--- src/rtl/qbert_pkg.sv ---
// Shared types and constants for the red-ball spawn scheduler.
package qbert_pkg;

    typedef enum logic [1:0] {
        SC_IDLE   = 2'd0,
        SC_WAIT   = 2'd1,
        SC_LAUNCH = 2'd2,
        SC_ACTIVE = 2'd3
    } brsched_state_t;

    localparam logic [15:0] LFSR_MASK = 16'hB400;

endpackage

--- src/rtl/br_lfsr.sv ---
// Free-running 16-bit Galois LFSR (mask LFSR_MASK), one shift per clk cycle.
// Output is the register itself; no enable, no backpressure.
module br_lfsr
    import qbert_pkg::*;
#(
    parameter logic [15:0] SEED = 16'hACE1
) (
    input  logic        clk,
    input  logic        reset,
    output logic [15:0] q
);

    always_ff @(posedge clk or negedge reset) begin
        if (!reset) begin
            q <= SEED;
        end else begin
            q <= {1'b0, q[15:1]} ^ (q[0] ? LFSR_MASK : 16'h0000);
        end
    end

endmodule

--- src/rtl/boule_rouge_sched.sv ---
// Red-ball spawn scheduler; BR_DIFFICULTY_EN compiles in the shrinking-delay ramp.
// Launch cur_delay*TICK_DIV+1 cycles after SC_WAIT entry; e_enable_br holds until br_end drops.
module boule_rouge_sched
    import qbert_pkg::*;
#(
    parameter int          TICK_DIV    = 50000,
    parameter int          SPAWN_DELAY = 3000,
    parameter int          MIN_DELAY   = 1000,
    parameter int          DELAY_STEP  = 250,
    parameter logic [15:0] LFSR_SEED   = 16'hACE1
) (
    input  logic        clk,
    input  logic        reset,
    input  logic        e_start_qb,
    input  logic        e_pause_qb,
    input  logic        e_resume_qb,
    input  logic        KO_qb,
    input  logic        freeze_power,
    input  logic        br_end,
    input  logic [20:0] spawn_xy_l,
    input  logic [20:0] spawn_xy_r,
    output logic        e_enable_br,
    output logic [5:0]  e_move_br,
    output logic [20:0] e_XY0_br,
    output logic [7:0]  spawn_cnt,
    output logic [1:0]  sched_state
);

    localparam int DLY_W = (SPAWN_DELAY > 1) ? $clog2(SPAWN_DELAY + 1) : 1;
    localparam int PS_W  = (TICK_DIV > 1) ? $clog2(TICK_DIV) : 1;
    localparam logic [DLY_W-1:0] DLY_INIT = DLY_W'(SPAWN_DELAY);
    localparam logic [PS_W-1:0]  PS_LAST  = PS_W'(TICK_DIV - 1);

`ifdef BR_DIFFICULTY_EN
    localparam bit RAMP_EN = 1'b1;
`else
    localparam bit RAMP_EN = 1'b0;
`endif

    brsched_state_t   state_q, state_d;
    logic             paused, halt, tick;
    logic             restart, launch, ack, ball_done;
    logic [PS_W-1:0]  prescaler;
    logic [DLY_W-1:0] delay_cnt, cur_delay, ramp_delay;
    logic [15:0]      lfsr;
    logic             unused_lfsr;

    br_lfsr #(.SEED(LFSR_SEED)) u_lfsr (
        .clk   (clk),
        .reset (reset),
        .q     (lfsr)
    );

    assign unused_lfsr = ^lfsr[15:7];
    assign halt        = paused | freeze_power;
    assign tick        = !halt && (prescaler == PS_LAST);
    assign sched_state = state_q;

    always_ff @(posedge clk or negedge reset) begin
        if (!reset) begin
            state_q <= SC_IDLE;
        end else begin
            state_q <= state_d;
        end
    end

    always_comb begin
        state_d = state_q;
        if (restart)        state_d = SC_WAIT;
        else if (launch)    state_d = SC_LAUNCH;
        else if (ack)       state_d = SC_ACTIVE;
        else if (ball_done) state_d = SC_WAIT;
    end

    // Launch ack and end detect ignore halt; only the countdown and launch obey it.
    always_comb begin
        restart   = e_start_qb && (paused || state_q == SC_IDLE);
        launch    = 1'b0;
        ack       = 1'b0;
        ball_done = 1'b0;
        if (!restart) begin
            case (state_q)
                SC_WAIT:   launch    = !halt && !KO_qb && (delay_cnt == '0);
                SC_LAUNCH: ack       = !br_end;
                SC_ACTIVE: ball_done = br_end;
                default:   ;
            endcase
        end
    end

    always_comb begin
        ramp_delay = cur_delay;
        if (RAMP_EN) begin
            if (int'(cur_delay) >= MIN_DELAY + DELAY_STEP) ramp_delay = cur_delay - DLY_W'(DELAY_STEP);
            else                                          ramp_delay = DLY_W'(MIN_DELAY);
        end
    end

    always_ff @(posedge clk or negedge reset) begin
        if (!reset) begin
            paused      <= 1'b0;
            prescaler   <= '0;
            delay_cnt   <= '0;
            cur_delay   <= DLY_INIT;
            e_enable_br <= 1'b0;
            e_move_br   <= '0;
            e_XY0_br    <= '0;
            spawn_cnt   <= '0;
        end else begin
            if (restart)          paused <= 1'b0;
            else if (e_pause_qb)  paused <= 1'b1;
            else if (e_resume_qb) paused <= 1'b0;

            if (restart) begin
                e_enable_br <= 1'b0;
                spawn_cnt   <= '0;
                cur_delay   <= DLY_INIT;
                delay_cnt   <= DLY_INIT;
                prescaler   <= '0;
            end else begin
                case (state_q)
                    SC_IDLE: begin
                        delay_cnt <= cur_delay;
                        prescaler <= '0;
                    end
                    SC_WAIT: begin
                        if (KO_qb) begin
                            delay_cnt <= cur_delay;
                            prescaler <= '0;
                        end else if (!halt) begin
                            prescaler <= tick ? '0 : prescaler + PS_W'(1);
                            if (tick && delay_cnt != '0) delay_cnt <= delay_cnt - DLY_W'(1);
                            if (launch) begin
                                e_move_br   <= lfsr[5:0];
                                e_XY0_br    <= lfsr[6] ? spawn_xy_r : spawn_xy_l;
                                e_enable_br <= 1'b1;
                            end
                        end
                    end
                    SC_LAUNCH: begin
                        if (ack) begin
                            e_enable_br <= 1'b0;
                            if (spawn_cnt != 8'hFF) spawn_cnt <= spawn_cnt + 8'd1;
                        end
                    end
                    SC_ACTIVE: begin
                        if (ball_done) begin
                            cur_delay <= ramp_delay;
                            delay_cnt <= ramp_delay;
                            prescaler <= '0;
                        end
                    end
                    default: ;
                endcase
            end
        end
    end

endmodule

--- config.mk ---
export PLATFORM = ihp-sg13g2
export DESIGN_NAME = boule_rouge_sched
export DESIGN_NICKNAME = d
export VERILOG_FILES = /design/src/rtl/qbert_pkg.sv /design/src/rtl/br_lfsr.sv /design/src/rtl/boule_rouge_sched.sv
export SDC_FILE = /design/constraint.sdc
export NUM_CORES = 1
export LEC_CHECK = 0
export BUFFER_PORTS_ARGS = -buffer_cell sg13g2_buf_4
export CORE_MARGIN = 24
export CORE_UTILIZATION = 52
export DETAILED_ROUTE_END_ITERATION = 8
export GPL_ROUTABILITY_DRIVEN = 0
export PLACE_DENSITY = 0.84
export SYNTH_ARGS = -nofsm -noshare
export SYNTH_HDL_FRONTEND = slang
export SYNTH_HIERARCHICAL = 1
export SYNTH_SLANG_ARGS = --single-unit
--- constraint.sdc ---
create_clock -name clk -period 2.09 [get_ports clk]
set_input_delay 0.209 -clock clk [delete_from_list [all_inputs] [get_ports clk]]
set_output_delay 0.209 -clock clk [all_outputs]
set_load 0.01 [all_outputs]
==> results.toml, run 1 <==
[detailed_routing]
routed_wl_um = 13800
routed-wl-metal3_um = 6480
drtPass1Iterations = 4
drc = 0
num_vias = 3168
drtIter0Drc = 177
routedWlPerCell_um = 26.2
via_per_inst = 6.03
drtAntennaViolNets = 0
wl_metal2_um = 7020
wl_metal4_um = 262

[power]
p_per_area_nw_per_um2 = 380
peakVddDrop_uv = 3670
leakage_nw = 311

[critical_path]
rr_worst_depth = 7
crit_start = "delay_cnt[1]$_DFFE_PN0P_"
critPathCaptureType = "flop"
crit_path_end = "e_XY0_br[17]$_DFFE_PN0P_"
start_kind = "flop"
r2r_slack_ns = 0.44
critPathRequiredTime_ns = 2.30
path_max_fanout = 8
critical_path_class = "flop to flop"
r2r_start = "delay_cnt[1]$_DFFE_PN0P_"
timing.rr.end = "e_XY0_br[17]$_DFFE_PN0P_"
worstPathArrival_ns = 1.85

[die]
num_io_pins = 88
die_w_um = 164
core_sq_um = 12700
start_util_pct = 54.9
num_rows = 29
num_tap_cells = 0
die_area_sq_um = 26800
die_y_um = 164

[min_path]
hold_path_class = "primary input to flop"
min_from = "e_pause_qb"

[clock_network]
clock_sinks = 83
ctsHoldBuffers = 0
root_buffer = "buf_4"
post-cts-setup-buffer-count = 0
ctsHtreeMaxLevel = 4
clockBufferDepth = 2
cts_resized = 0
insertion_delay_ns = 0.33
path_clk_slew_ns = 0.04
cts_tree = "built"
cts_buffers = 17

[sta]
slew_headroom_pct = 83.3
period_minus_slack_ns = 1.65
slew_violations = 0
totalNegativeSetupSlack_ns = 0
skew_ns = 0.00369
finalSetupViolations = 0
tightest_slew_ns = 0.419
drv_fanout = 1
clock.fmax_ghz = 0.608
min_period_over_period_pct = 78.7
rsz0062_at_grt = "no"
finalHoldViolCount = 0

[global_route]
grt_pass1_vias = 3170
grt_pass1_wl_um = 21400
grt_antenna_before_repair = 0
track_usage_pct = 7.13
grt_max_degree = 17
overflow = 0

[placement]
place_hpwl_um = 10800
portBuffers = 87

[cells_and_area]
drive_gt1_share_pct = 21.0
fin_util_pct = 69.3
nNetsFinal = 564
diodes = 0
synthToLayoutAreaGrowth_pct = 26.2
nFillCells = 571

[synthesis]
ys_warn_count = 4
syn_inst = 394
syn_nets = 444
avgSynthCellArea_sq_um = 17.7
synthesis.area_sq_um = 6970

[run]
drv_cap = 0

[status]
violations = "fanout limit"
status = "finished, violations left"
-- worst min path at each step --
stage	slack [ns]	cells after the start	end
global placement	0.19	0	u_lfsr/q[6]$_DFF_PN1_
global route	0.02	3	paused$_DFFE_PN0P_
finish	0.04	3	paused$_DFFE_PN0P_
detailed placement	0.19	0	u_lfsr/q[6]$_DFF_PN1_
CTS	0.03	3	paused$_DFFE_PN0P_
floorplan	0.18	0	u_lfsr/q[6]$_DFF_PN1_
-- area by class of cell --
type	count	area, sq um	area share, %
clock buffers	17	392	4.46
clock inverters	13	70.8	0.805
inverters	21	114	1.30
multi-input cells	273	2660	30.2
flip-flops and latches	83	4070	46.3
repair buffers	118	1490	17.0
-- state kept, by name (all words and copies together), names as in the netlist --
register / cells
prescaler: 16
spawn_cnt: 8
u_lfsr/q: 16
paused: 1
delay_cnt: 12
sched_state: 2
e_enable_br: 1
e_move_br: 6
e_XY0_br: 21
-- critical path, stage by stage, from the launching register on --
cell and delay, ns:
dfrbpq_1 0.21, nor3_1 0.24, nand4_1 0.25, nor2_1 0.32
buf_1 0.20, buf_1 0.17, nor2_1 0.07, a21oi_1 0.07
-- routing by layer --
metal | global-route usage (%) | share of wire [%] | vias to the layer above
Metal5 | 0 | 0.044 | -
Metal1 | - | - | 1662
Metal3 | 11.8 | 47 | 63
Metal4 | 0.0170 | 1.9 | 2
Metal2 | 17.3 | 51 | 1441
-- cell usage in the layout, fill, tap and decap left out --
cell and count:
buf_4 88, dfrbpq_1 83, a21oi_1 63, nor2_1 46
inv_1 34, buf_1 29, nor2b_1 24, o21ai_1 20
nand2_1 18, buf_8 16, nor3_1 14, nand3_1 12
xor2_1 11, nand4_1 9, a21o_1 6, mux2_1 6
xnor2_1 6, nand2b_1 5, and3_1 5, and2_1 5
nor4_1 3, or3_1 3, or4_1 3, and4_1 3
nand3b_1 3, a22oi_1 2, nor4_2 2, or2_1 2
buf_2 2, nand2_2 1, or2_2 1
-- metrics by stage --
| step | instances | hold WS, ns | total power [mW] | worst slack (ns) | instance area (sq um) |
|---|---|---|---|---|---|
| 6_report | 525 | 0.0373 | 3.34 | 0.444 | 8790 |
| 2_1_floorplan | 394 | 0.184 | 2.24 | 0.840 | 6970 |
| 3_3_place_gp | 495 | 0.194 | 2.35 | 0.588 | 8330 |
| 3_5_place_dp | 495 | 0.187 | 2.36 | 0.478 | 8330 |
| 5_1_grt | 525 | 0.0158 | 3.44 | 0.256 | 8790 |
| 4_1_cts | 525 | 0.0265 | 3.36 | 0.457 | 8790 |
-- where the power goes --
group	internal, mW	total [mW]	switching (mW)
clock network	0.595	1.00	0.409
registers	2.14	2.15	0.0152
logic	0.0955	0.189	0.0931
No activity file was read; power rests on OpenSTA's default activity.
==> inputs of run 2 (changes only) <==
Settings changed: CORE_UTILIZATION 52 to 49, PLACE_DENSITY 0.84 to 0.83.
Clock period 2.09 ns to 1.5 ns, I/O delays scaled along.
==> run 2 against run 1 <==
The flow still finishes with violations (fanout limit). Fmax increased by 19%. Die area increased by 4.3%. Count of clock-buffer cells in the layout unchanged. Power increased by 40%. Critical path depth increased by 2. Clock skew increased by 0.0012 ns. Non-clock buffer count increased by 15. Wire length decreased by 2.9%. Final cell count increased by 2.9%. Sequential cell count unchanged. Core utilization decreased by 3.2 points. Largest power group unchanged. Highest routed layer is now Metal4.
==> results.toml, run 2 (synthesized netlist as in run 1, its figures left out) <==
[die]
num_rows = 30
num_io_pins = 88
die_w_um = 167
die_y_um = 167
num_tap_cells = 0
core_sq_um = 13500
die_area_sq_um = 28000
start_util_pct = 51.6

[placement]
placed_cells = 506
place_hpwl_um = 10700
place_ws_ns = 0.0869
portBuffers = 87

[critical_path]
critPathCaptureType = "flop"
start_kind = "flop"
critPathRequiredTime_ns = 1.72
path_max_fanout = 6
worstPathArrival_ns = 1.60
critical_path_class = "flop to flop"

[sta]
rsz0062_at_grt = "no"
slew_headroom_pct = 86.9
finalSetupViolations = 0
skew_ns = 0.00487
totalNegativeSetupSlack_ns = 0
min_period_over_period_pct = 92.4
finalHoldViolCount = 0
period_minus_slack_ns = 1.39
clock.fmax_ghz = 0.721
postLayoutSetupSlackWorst_ns = 0.113
drv_fanout = 1
tightest_slew_ns = 0.328
slew_violations = 0

[clock_network]
cts_buffers = 17
clock_sinks = 83
insertion_delay_ns = 0.33
path_clk_slew_ns = 0.04
cts_resized = 0
ctsHtreeMaxLevel = 4
root_buffer = "buf_4"
cts_tree = "built"
clockBufferDepth = 2

[cells_and_area]
synthToLayoutAreaGrowth_pct = 28.2
register_area_sq_um = 4070
nFillCells = 626
multi_input_area_sq_um = 2660
top_register = "e_XY0_br"
drive_gt1_share_pct = 21.3
final_cell_mix = "buf_4, dfrbpq_1, a21oi_1"
top_regs = "e_XY0_br x21, prescaler x16, u_lfsr/q x16"
diodes = 0
nNetsFinal = 579
largest_reg_flops = 21
instances_no_fill = 540
final_common_cell = "buf_4"

[run]
drv_cap = 0

[status]
status = "finished, violations left"
violations = "fanout limit"

[power]
leakage_nw = 354
peakVddDrop_uv = 5980
p_per_area_nw_per_um2 = 523

[detailed_routing]
num_vias = 3152
drc = 0
drtAntennaViolNets = 0
via_per_inst = 5.84
drtPass1Iterations = 4
routed_wl_um = 13400
routedWlPerCell_um = 24.7
drtIter0Drc = 188

[global_route]
grt_antenna_before_repair = 0
track_usage_pct = 6.62
grt_pass1_wl_um = 21300
grt_pass1_vias = 3323
overflow = 0
grt_max_degree = 17

[min_path]
hold_path_class = "primary input to flop"
## run 2: final cells by class
type / instances / area share [%]
Clock buffer: 17 / 4.39
Clock inverter: 13 / 0.792
Inverter: 21 / 1.28
Multi-Input combinational cell: 273 / 29.7
Sequential cell: 83 / 45.5
Timing Repair Buffer: 133 / 18.3
## run 2: path summary, 6_finish.rpt
path	from	to	slack (ns)	cells after the start
max in group asynchronous	reset	prescaler[15]$_DFFE_PN0P_	1.00	3
setup / recovery	paused$_DFFE_PN0P_	delay_cnt[1]$_DFFE_PN0P_	0.11	9
min in group asynchronous	reset	e_move_br[1]$_DFFE_PN0P_	0.17	2
setup reg to reg	paused$_DFFE_PN0P_	delay_cnt[1]$_DFFE_PN0P_	0.11	9
hold reg to reg	u_lfsr/q[9]$_DFF_PN0_	u_lfsr/q[8]$_DFF_PN0_	0.19	0
hold / removal	spawn_xy_r[3]	e_XY0_br[3]$_DFFE_PN0P_	0.03	3
## run 2: layer usage
metal / vias up / global-route usage [%] / wire length (um)
Metal1: 1697 / - / -
Metal2: 1407 / 15.1 / 6380
Metal3: 48 / 11.7 / 6780
Metal4: 0 / 0 / 201
Metal5: - / 0 / 0
## run 2: what timing repair did
action	CTS	global route
endpoints found under the setup margin	0	16
hold endpoints to repair	1	0
hold buffers	1	0
setup buffers	0	3
## run 2: metrics by stage
step	instance area, sq um	hold WS [ns]	utilization [%]	power [mW]
floorplan	6970	0.184	-	3.11
global placement	8430	0.185	62.4	3.28
detailed placement	8430	0.188	62.4	3.29
CTS	8910	0.0213	66.0	4.69
global route	8930	0.0200	66.2	4.82
finish	8930	0.0347	66.2	4.67
## run 2: worst max-delay path, cell delays in order, from the launching register on
cell and delay, ns:
dfrbpq_1 0.19, buf_1 0.13, nor2_1 0.09, or3_1 0.15, a22oi_1 0.18, buf_2 0.17
o21ai_1 0.07, buf_2 0.11, o21ai_1 0.05, a21o_1 0.12
## run 2: power breakdown
| part | total [mW] | switching (mW) | internal, mW |
|---|---|---|---|
| clock network | 1.40 | 0.573 | 0.829 |
| logic | 0.273 | 0.132 | 0.141 |
| registers | 2.99 | 0.0181 | 2.98 |
==> inputs of run 3 (changes only) <==
Settings changed: SETUP_SLACK_MARGIN from default to 0.4.
==> run 3 against run 2 <==
First-iteration DRC count increased by 93%. Largest cell class unchanged. The run still ends with fanout limit unresolved. Combinational power increased by 34%. Wire length increased by 63%. Non-clock buffer count rose by 46.
==> results.toml, run 3 (synthesized netlist as in run 1, its figures left out) <==
[global_route]
grt_antenna_before_repair = 0
grt_max_degree = 17
track_usage_pct = 8.23
grtUsagemetal4_pct = 0.428
grt.busiest_layer = "Metal2"
use_metal3_pct = 12.5
overflow = 0
grt_pass1_wl_um = 26300
metal2_usage_pct = 20.9
grt_pass1_vias = 3713

[clock_network]
insertion_delay_ns = 0.34
clockBufferDepth = 2
root_buffer = "buf_4"
clock_sinks = 83
cts_tree = "built"
path_clk_slew_ns = 0.04
cts_buffers = 17
ctsHtreeMaxLevel = 4

[placement]
placed_cells = 502
place_hpwl_um = 10900
place_ws_ns = 0.106
portBuffers = 87

[critical_path]
crit_path_max_incr_delay_ns = 0.22
critPathBufInv = 2
critPathRequiredTime_ns = 1.70
critical_path_class = "flop to flop"
path_delay_family = "simple AND/OR/NAND/NOR gates"
cp_cell_sequence = "or4_1, nor4_2, buf_1, nand3_1, buf_2, a21o_1, nor4_2, o21ai_1"
path_max_fanout = 3
worstPathArrival_ns = 1.64
crit_path_frequent_cell = "nor4_2"
r2r_start = "prescaler[11]$_DFFE_PN0P_"
critPathCaptureType = "flop"
crit_slowest_cell = "dfrbpq_1"
start_kind = "flop"
crit_start = "prescaler[11]$_DFFE_PN0P_"

[cells_and_area]
largest_reg_flops = 21
diodes = 0
drive_gt1_share_pct = 41.8
synthToLayoutAreaGrowth_pct = 48.3
multi_input_area_sq_um = 3030
nNetsFinal = 625
final_cell_mix = "buf_4, dfrbpq_1, buf_1"
instances_no_fill = 588
top_register = "e_XY0_br"
top_regs = "e_XY0_br x21, prescaler x16, u_lfsr/q x16"
register_area_sq_um = 4100
nFillCells = 428
final_common_cell = "buf_4"

[die]
num_io_pins = 88
die_area_sq_um = 28000
core_sq_um = 13500
die_y_um = 167
die_w_um = 167
num_tap_cells = 0
num_rows = 30
start_util_pct = 51.6

[min_path]
hold_path_class = "primary input to flop"
min_from = "spawn_xy_r[15]"

[sta]
skew_ns = 0.00733
slew_headroom_pct = 84.4
drv_fanout = 1
postLayoutSetupSlackWorst_ns = 0.0644
rsz0062_at_grt = "yes"
slew_violations = 0
totalNegativeSetupSlack_ns = 0
clock.fmax_ghz = 0.697
period_minus_slack_ns = 1.44
finalSetupViolations = 0
min_period_over_period_pct = 95.7
finalHoldViolCount = 0
tightest_slew_ns = 0.392

[status]
violations = "fanout limit"
status = "finished, violations left"

[detailed_routing]
drtPass1Iterations = 5
drtIter0Drc = 362
via_per_inst = 7.02
num_vias = 4130
routed_wl_um = 21700
routedWlPerCell_um = 37.0
drtAntennaViolNets = 0
drc = 0

[power]
peakVddDrop_uv = 4640
leakage_nw = 322
p_per_area_nw_per_um2 = 472

[run]
drv_cap = 0
## run 3: cell count changes in the layout (fill, tap and decap cells not counted), sizes merged
cell  change
buf      +48
## run 3: area by class of cell
cell class / count / share of cell area (%)
clock inverters: 13 / 0.685
inverters: 21 / 1.16
repair buffers: 179 / 25.3
multi-input cells: 273 / 29.3
flip-flops and latches: 83 / 39.6
clock buffers: 19 / 3.93
## run 3: where the power goes
group	switching [mW]	internal (mW)
combinational	0.182	0.183
clock	0.662	0.846
sequential	0.0277	2.98
total	0.872	4.01
## run 3: worst paths after layout
check,depth (start not counted),end,slack [ns]
hold / removal,3,e_XY0_br[15]$_DFFE_PN0P_,0.04
min in group asynchronous,2,e_XY0_br[6]$_DFFE_PN0P_,0.14
max in group asynchronous,3,prescaler[3]$_DFFE_PN0P_,0.91
setup reg to reg,8,delay_cnt[11]$_DFFE_PN0P_,0.06
hold reg to reg,0,u_lfsr/q[6]$_DFF_PN1_,0.20
setup / recovery,8,delay_cnt[11]$_DFFE_PN0P_,0.06
## run 3: timing repair
item	in CTS	in global routing
resized for setup	81	72
pin swaps	22	26
setup buffers	26	27
hold buffers	1	0
endpoints found under the setup margin	59	63
endpoints found under the hold margin	1	0
cloned	0	0
## run 3: worst reg2reg max path: cells and delay by family, from the launching register on
kind,cells,stage delay [ns]
AOI/OAI and AO/OA,2,0.22
DFF,1,0.22
buffers and inverters,2,0.25
and+or+nand+nor,4,0.62
## run 3: per-layer routing
| layer | vias up | wire (um) |
|---|---|---|
| Metal5 | - | 37 |
| Metal4 | 6 | 1930 |
| Metal3 | 306 | 9040 |
| Metal2 | 2024 | 10700 |
| Metal1 | 1794 | - |
## run 3: per-stage QoR
| step | util, % | total power [mW] | instance area (sq um) | hold slack (ns) |
|---|---|---|---|---|
| after floorplan | - | 3.12 | 7010 | 0.184 |
| after global placement | 62.6 | 3.28 | 8440 | 0.186 |
| after detailed placement | 62.6 | 3.29 | 8440 | 0.188 |
| after CTS | 72.0 | 4.74 | 9720 | 0.0192 |
| after global routing | 76.5 | 4.99 | 10300 | 0.0170 |
| final | 76.5 | 4.88 | 10300 | 0.0363 |
